### src/rtl/edge_detect_multi.sv
// Multi-channel edge detector: per-channel synchroniser and glitch filter feeding
// registered rise/fall pulses, mode-gated events, sticky pending flags and saturating counts.
module edge_detect_multi #(
    parameter int CH          = 4,
    parameter int SYNC_STAGES = 2,
    parameter int FILT_CYCLES = 3,
    parameter int CNT_W       = 8
) (
    input  logic                  clk,
    input  logic                  reset,
    input  logic [CH-1:0]         a_i,
    input  logic [2*CH-1:0]       mode_i,
    input  logic [CH-1:0]         clear_i,
    output logic [CH-1:0]         rising_edge_o,
    output logic [CH-1:0]         falling_edge_o,
    output logic [CH-1:0]         event_o,
    output logic [CH-1:0]         pending_o,
    output logic [CH*CNT_W-1:0]   count_o,
    output logic                  irq_o
);

    localparam int              FW        = (FILT_CYCLES > 1) ? $clog2(FILT_CYCLES) : 1;
    localparam logic [FW-1:0]   FILT_LAST = FW'(FILT_CYCLES - 1);
    localparam logic [CNT_W-1:0] CNT_MAX  = '1;

    logic [SYNC_STAGES-1:0] r_sync [CH];
    logic [FW-1:0]          r_fcnt [CH];
    logic [CNT_W-1:0]       r_cnt  [CH];
    logic [CH-1:0]          r_filt;
    logic [CH-1:0]          r_prev;
    logic [CH-1:0]          r_rise;
    logic [CH-1:0]          r_fall;
    logic [CH-1:0]          r_evt;
    logic [CH-1:0]          r_pend;
    logic                   r_irq;

    logic [CH-1:0]          w_sync;
    logic [CH-1:0]          w_mode_r;
    logic [CH-1:0]          w_mode_f;
    logic [CH-1:0]          w_rise;
    logic [CH-1:0]          w_fall;
    logic [CH-1:0]          w_evt;

    always_comb begin
        w_sync   = '0;
        w_mode_r = '0;
        w_mode_f = '0;
        for (int c = 0; c < CH; c++) begin
            w_sync[c]   = r_sync[c][SYNC_STAGES-1];
            w_mode_r[c] = mode_i[2*c];
            w_mode_f[c] = mode_i[2*c+1];
        end
    end

    // r_prev lags the filtered level by one cycle, so these are true for exactly one cycle per change
    assign w_rise = r_filt & ~r_prev;
    assign w_fall = ~r_filt & r_prev;
    assign w_evt  = (w_rise & w_mode_r) | (w_fall & w_mode_f);

    always_ff @(posedge clk or negedge reset) begin
        if (!reset) begin
            for (int c = 0; c < CH; c++) begin
                r_sync[c] <= '0;
                r_fcnt[c] <= '0;
                r_cnt[c]  <= '0;
            end
            r_filt <= '0;
            r_prev <= '0;
            r_rise <= '0;
            r_fall <= '0;
            r_evt  <= '0;
            r_pend <= '0;
            r_irq  <= 1'b0;
        end else begin
            r_prev <= r_filt;
            r_rise <= w_rise;
            r_fall <= w_fall;
            r_evt  <= w_evt;
            r_pend <= w_evt | (r_pend & ~clear_i);
            r_irq  <= |r_pend;
            for (int c = 0; c < CH; c++) begin
                r_sync[c] <= {r_sync[c][SYNC_STAGES-2:0], a_i[c]};

                if (w_sync[c] == r_filt[c]) begin
                    r_fcnt[c] <= '0;
                end else if (r_fcnt[c] == FILT_LAST) begin
                    r_filt[c] <= w_sync[c];
                    r_fcnt[c] <= '0;
                end else begin
                    r_fcnt[c] <= r_fcnt[c] + FW'(1);
                end

                // A clear coinciding with an event keeps that event: the count restarts at 1
                if (clear_i[c]) begin
                    r_cnt[c] <= w_evt[c] ? CNT_W'(1) : '0;
                end else if (w_evt[c] && (r_cnt[c] != CNT_MAX)) begin
                    r_cnt[c] <= r_cnt[c] + CNT_W'(1);
                end
            end
        end
    end

    for (genvar g = 0; g < CH; g++) begin : g_cnt
        assign count_o[g*CNT_W +: CNT_W] = r_cnt[g];
    end

    assign rising_edge_o  = r_rise;
    assign falling_edge_o = r_fall;
    assign event_o        = r_evt;
    assign pending_o      = r_pend;
    assign irq_o          = r_irq;

endmodule
### config.mk
export PLATFORM = ihp-sg13g2
export DESIGN_NAME = edge_detect_multi
export DESIGN_NICKNAME = d
export VERILOG_FILES = /design/src/rtl/edge_detect_multi.sv
export SDC_FILE = /design/constraint.sdc
export NUM_CORES = 1
export LEC_CHECK = 0
export ABC_AREA = 1
export BUFFER_PORTS_ARGS = -buffer_cell sg13g2_buf_2
export CAP_MARGIN = 20
export CORE_MARGIN = 20
export CORE_UTILIZATION = 59
export CTS_CLUSTER_SIZE = 7
export DETAILED_ROUTE_END_ITERATION = 16
export GPL_ROUTABILITY_DRIVEN = 0
export HOLD_SLACK_MARGIN = 0.1
export PLACE_DENSITY = 0.88
export SYNTH_ARGS = -nofsm -noshare
export SYNTH_HDL_FRONTEND = slang
export SYNTH_SLANG_ARGS = --single-unit
### constraint.sdc
create_clock -name clk -period 2.6 [get_ports clk]
set_input_delay 0.13 -clock clk [delete_from_list [all_inputs] [get_ports clk]]
set_output_delay 0.13 -clock clk [all_outputs]
set_load 0.005 [all_outputs]
==> After elaboration in Yosys (flattened, before gate mapping) <==
Index checks and enable logic that the tools add are counted.
{ "totals": {"register_bits": 73, "input_bits": 18, "output_inout_bits": 49, "word_cells": 89} }
{ "classes": {"addsub": 8, "eq_ne": 12, "muxes": 20, "n_bitwise": 14, "reduce_logical": 13} }
{ "op_table": {"columns": ["operator", "count"], "rows": [
  ["8-bit 2-to-1 mux", 8],
  ["8-bit by 1-bit adder with 8-bit output, second input constant", 4],
  ["8-bit != test, second input constant", 4],
  ["4-bit AND", 5],
  ["2-bit 2-to-1 mux", 8],
  ["4-bit inverter", 3],
  ["2-bit by 1-bit adder with 2-bit output, second input constant", 4],
  ["2-bit == test, second input constant", 4],
  ["4-bit bitwise OR", 2],
  ["2-bit AND reduction", 4],
  ["2-bit nonzero test", 4],
  ["1-bit == test", 4],
  ["1-bit logical AND", 4],
  ["1-bit 2-to-1 mux", 4],
  ["1-bit inverter", 4],
  ["4-bit OR reduction", 1]
]} }

==> Longest topological paths before layout <==
{ "logic_depth": {"depth_word": 7, "depth_mapped": 8, "mapped_depth_nobuf": 8} }

==> Least setup slack after synthesis <==
OpenSTA, ideal clock, no wires.
{ "synth_timing": {"kind": "reg-to-reg", "from": "register r_cnt, in the netlist count_o[0]", "to": "register r_cnt, in the netlist count_o[0]", "setup_ns": 0.119, "arrival_ns": 0.867, "required_time_ns": 2.481, "path_slack_ns": 1.613, "path_stages_with_launch": 8, "n_path_buf": 0, "synth_period_minus_slack_ns": 0.987, "path_cell_list": "dfrbpq_1 > nand3_1 > nor3_2 > nand4_1 > nand2_2 > nand2_2 > nand2_1 > nand2_1"} }
{ "synth_between": {"elab_chain_len": 3, "elab_cells_between_ends": 6, "cone_classes": "add/sub: 1; eq/ne: 1; mux: 2; reduce/logical: 2"} }
{ "synth_rtl": {"columns": ["element", "line", "text"], "rows": [
  ["from (decl)", "28", "logic [CNT_W-1:0] r_cnt [CH];"],
  ["from (signal, indexed assignment)", "95", "r_cnt[c] <= w_evt[c] ? CNT_W'(1) : '0;"],
  ["from (signal, indexed assignment)", "97", "r_cnt[c] <= r_cnt[c] + CNT_W'(1);"],
  ["8-bit by 1-bit adder with 8-bit output / 8-bit != test (equally long branches)", "97, 96", null],
  ["8-bit 2-to-1 mux / 1-bit logical AND (equally long branches)", "96", "end else if (w_evt[c] && (r_cnt[c] != CNT_MAX)) begin"],
  ["8-bit 2-to-1 mux / 2-bit nonzero test (equally long branches)", null, null]
]} }
Several ways; a longest one is shown, not always the timed one. The select of a mux whose other input is x is not followed.
A chain may end at the register's enable or synchronous reset.

==> Worst setup path in the final report <==
{ "layout_timing": {"from": "register r_cnt, in the netlist count_o[24]", "to": "register r_cnt, in the netlist count_o[30]"} }
The elaborated chain is that of the path after synthesis.

==> metrics <==
synth warn=1; hold depth=4; area delta synth->final=24.5%; Yosys cell types=17; CTS Root Cell=buf_4; largest net degree at the start of global routing=17; Slew Limit Fails=0; CTS max path bufs=2; Tot GR Track Use=about 7.8%; FF-to-FF Start=count_o[24]$_DFFE_PN0P_; period utilization=between 40 and 50%; number of global-route vias before repair=2,671; Vias=between 2,000 and 3,000; leading cell types in the layout, fill and taps excluded=nand2_1, dfrbpq_1, buf_2; Fmax=roughly 830 MHz; outcome=complete, but fails checks; max-fanout violation count=1; post-synth top area cell=dfrbpq_1; Die Ht=approximately 140 um; Worst Setup Start Kind=flip-flop; share of cells above drive strength 1=about a fifth; core box area=between 9000 and 10,000 um^2; mapped cell area=a little under 6000 um^2; top post-synthesis cells by area=dfrbpq_1, nand2_1, nor2_1; Syn Inst Count=350; drt drc=0; commonest non-fill, non-tap cell in the layout=nand2_1; Slew headroom=around nine tenths; H-tree Lvls=4; CP required=2.81 ns; Layout Utilization=77.4%; nets in the synthesized netlist=about 370; Yosys top cell area share=between 60% and 70%; FP Rows=25; Max-cap violations=0; HPWL Detailed=8030 um; Well Taps=0; Hold EP=pending_o[2]$_DFF_PN0_; Critical Path AT=between 1 and 1.5 ns; Critical Path End Type=flip-flop; Post-CTS Setup Bufs=0; Min-Delay Path Class=primary input to flip-flop; total CTS buffers=17; Clk Latency, worst-skew pair=around 0.33 ns; total gr overflow=0; fin crit period=around 1.2 ns; die width=about 140 um; power per cell area=about 470 nW/um^2; final WL=10,800 um; post-cts resize count=0; Pre-antenna DRT Iters=4; Slew @ Worst Pin=between 0.2 and 0.25 ns; clk_skew=about 0.0045 ns; sum of negative setup slack=0 ns; final hold violation count=0; clock sink count=73; worst r2r path cells=7; starting density of the core=approximately 62%; Hold Startpoint=mode_i[4]; CTS tree=built; syn avg cell area=16.6 um^2; first-pass GRT wire length=between 15,000 and 20,000 um; Worst-path clk slew=about 0.03 ns; placed cell count=about 430; Worst R2R Setup Slack=approximately 1.4 ns; Lkg Pwr=185 nW; RSZ-0062 raised after global routing=no; initial antenna violation count=0; failing checks=max-fanout violations; io pins=67; die area=approximately 19,000 um^2; r2r endpoint=count_o[30]$_DFFE_PN0P_; VDD IR max=3.99 mV; NumNets Final=approximately 500; port buffer count=66; Yosys reg bits=73; FILL cells=around 380; WL per Instance=between 20 and 25 um; kind of critical path=flip-flop to flip-flop; Post-Layout Cell Count=between 400 and 500; CTS Hold Bufs=17; Ant. Diodes=0; Seq/Total Area, Yosys=a little over 60%; crit path max fanout=8; via density per instance=5.77; DR iter-0 viols=approximately 240; post-route antenna net violation count=0; Setup Viol. Count Final=0
## Yosys cell counts (all sizes together)
library cell and n:
nor2 44, nor3 28, or4 1, dfrbpq 73, nand3 32, o21ai 4, nand2 96, nand4 4
a21o 4, a21oi 8, nor2b 8, inv 36, buf 4, nor4 8
## stage by stage
stage | instance area [um^2] | power [mW] | worst slack [ns] | hold slack, ns
2_1_floorplan | 5810 | 2.34 | 1.61 | 0.162
3_3_place_gp | 6530 | 2.59 | 1.47 | 0.186
3_5_place_dp | 6530 | 2.63 | 1.42 | 0.187
4_1_cts | 7240 | 3.44 | 1.40 | 0.112
5_1_grt | 7240 | 3.57 | 1.26 | 0.109
6_report | 7240 | 3.43 | 1.40 | 0.118
## where the power goes
part	switching, mW	total, mW	internal [mW]
clock network	0.298	0.769	0.471
registers	0.143	2.08	1.94
logic	0.299	0.574	0.274
## worst max path at each step
stage | from | to | slack [ns]
global route | count_o[8]$_DFFE_PN0P_ | count_o[13]$_DFFE_PN0P_ | 1.26
finish | count_o[24]$_DFFE_PN0P_ | count_o[30]$_DFFE_PN0P_ | 1.40
floorplan | count_o[0]$_DFFE_PN0P_ | count_o[0]$_DFFE_PN0P_ | 1.61
CTS | count_o[16]$_DFFE_PN0P_ | count_o[22]$_DFFE_PN0P_ | 1.40
global placement | count_o[8]$_DFFE_PN0P_ | count_o[14]$_DFFE_PN0P_ | 1.47
detailed placement | count_o[8]$_DFFE_PN0P_ | count_o[11]$_DFFE_PN0P_ | 1.42
## state kept, by name, summed over array words and instances, names as in the netlist
name / count
pending_o: 4
r_fcnt: 8
rising_edge_o: 4
r_sync: 8
r_filt: 4
r_prev: 4
irq_o: 1
event_o: 4
falling_edge_o: 4
count_o: 32
## final cells by class
class                   instances  area [um^2]  share of cell area [%]
clock inverters                 7         38.1                   0.527
multi-input cells             237         2010                    27.8
inverters                      36          198                    2.73
repair buffers                103         1020                    14.1
clock buffers                  17          392                    5.42
flip-flops and latches         73         3580                    49.4
## critical path, stage by stage, from the launching register on
cell      delay (ns)
dfrbpq_1        0.24
nand3_1         0.15
nor3_2          0.16
nand4_1         0.15
nand2_2         0.12
nand2_2         0.13
nand2_1         0.07
nand2_1         0.06
## logic make-up (layout without fill, tap and decap cells)
| family | count (synthesis) | count (layout) | synth area share [%] |
|---|---|---|---|
| buf+inv | 40 | 163 | 3.90 |
| flops | 73 | 73 | 61.5 |
| compound gates | 16 | 16 | 2.75 |
| simple gates | 221 | 221 | 31.8 |
## metal layers
layer | part of all wire (%) | global-route usage [%] | vias up | routed length (um)
Metal5 | 0 | 0 | - | 0
Metal4 | 3.1 | 0.0481 | 0 | 332
Metal3 | 38 | 10.4 | 60 | 4160
Metal2 | 58 | 22.1 | 1217 | 6330
Metal1 | - | - | 1451 | -
No activity file was read; power rests on OpenSTA's default activity.
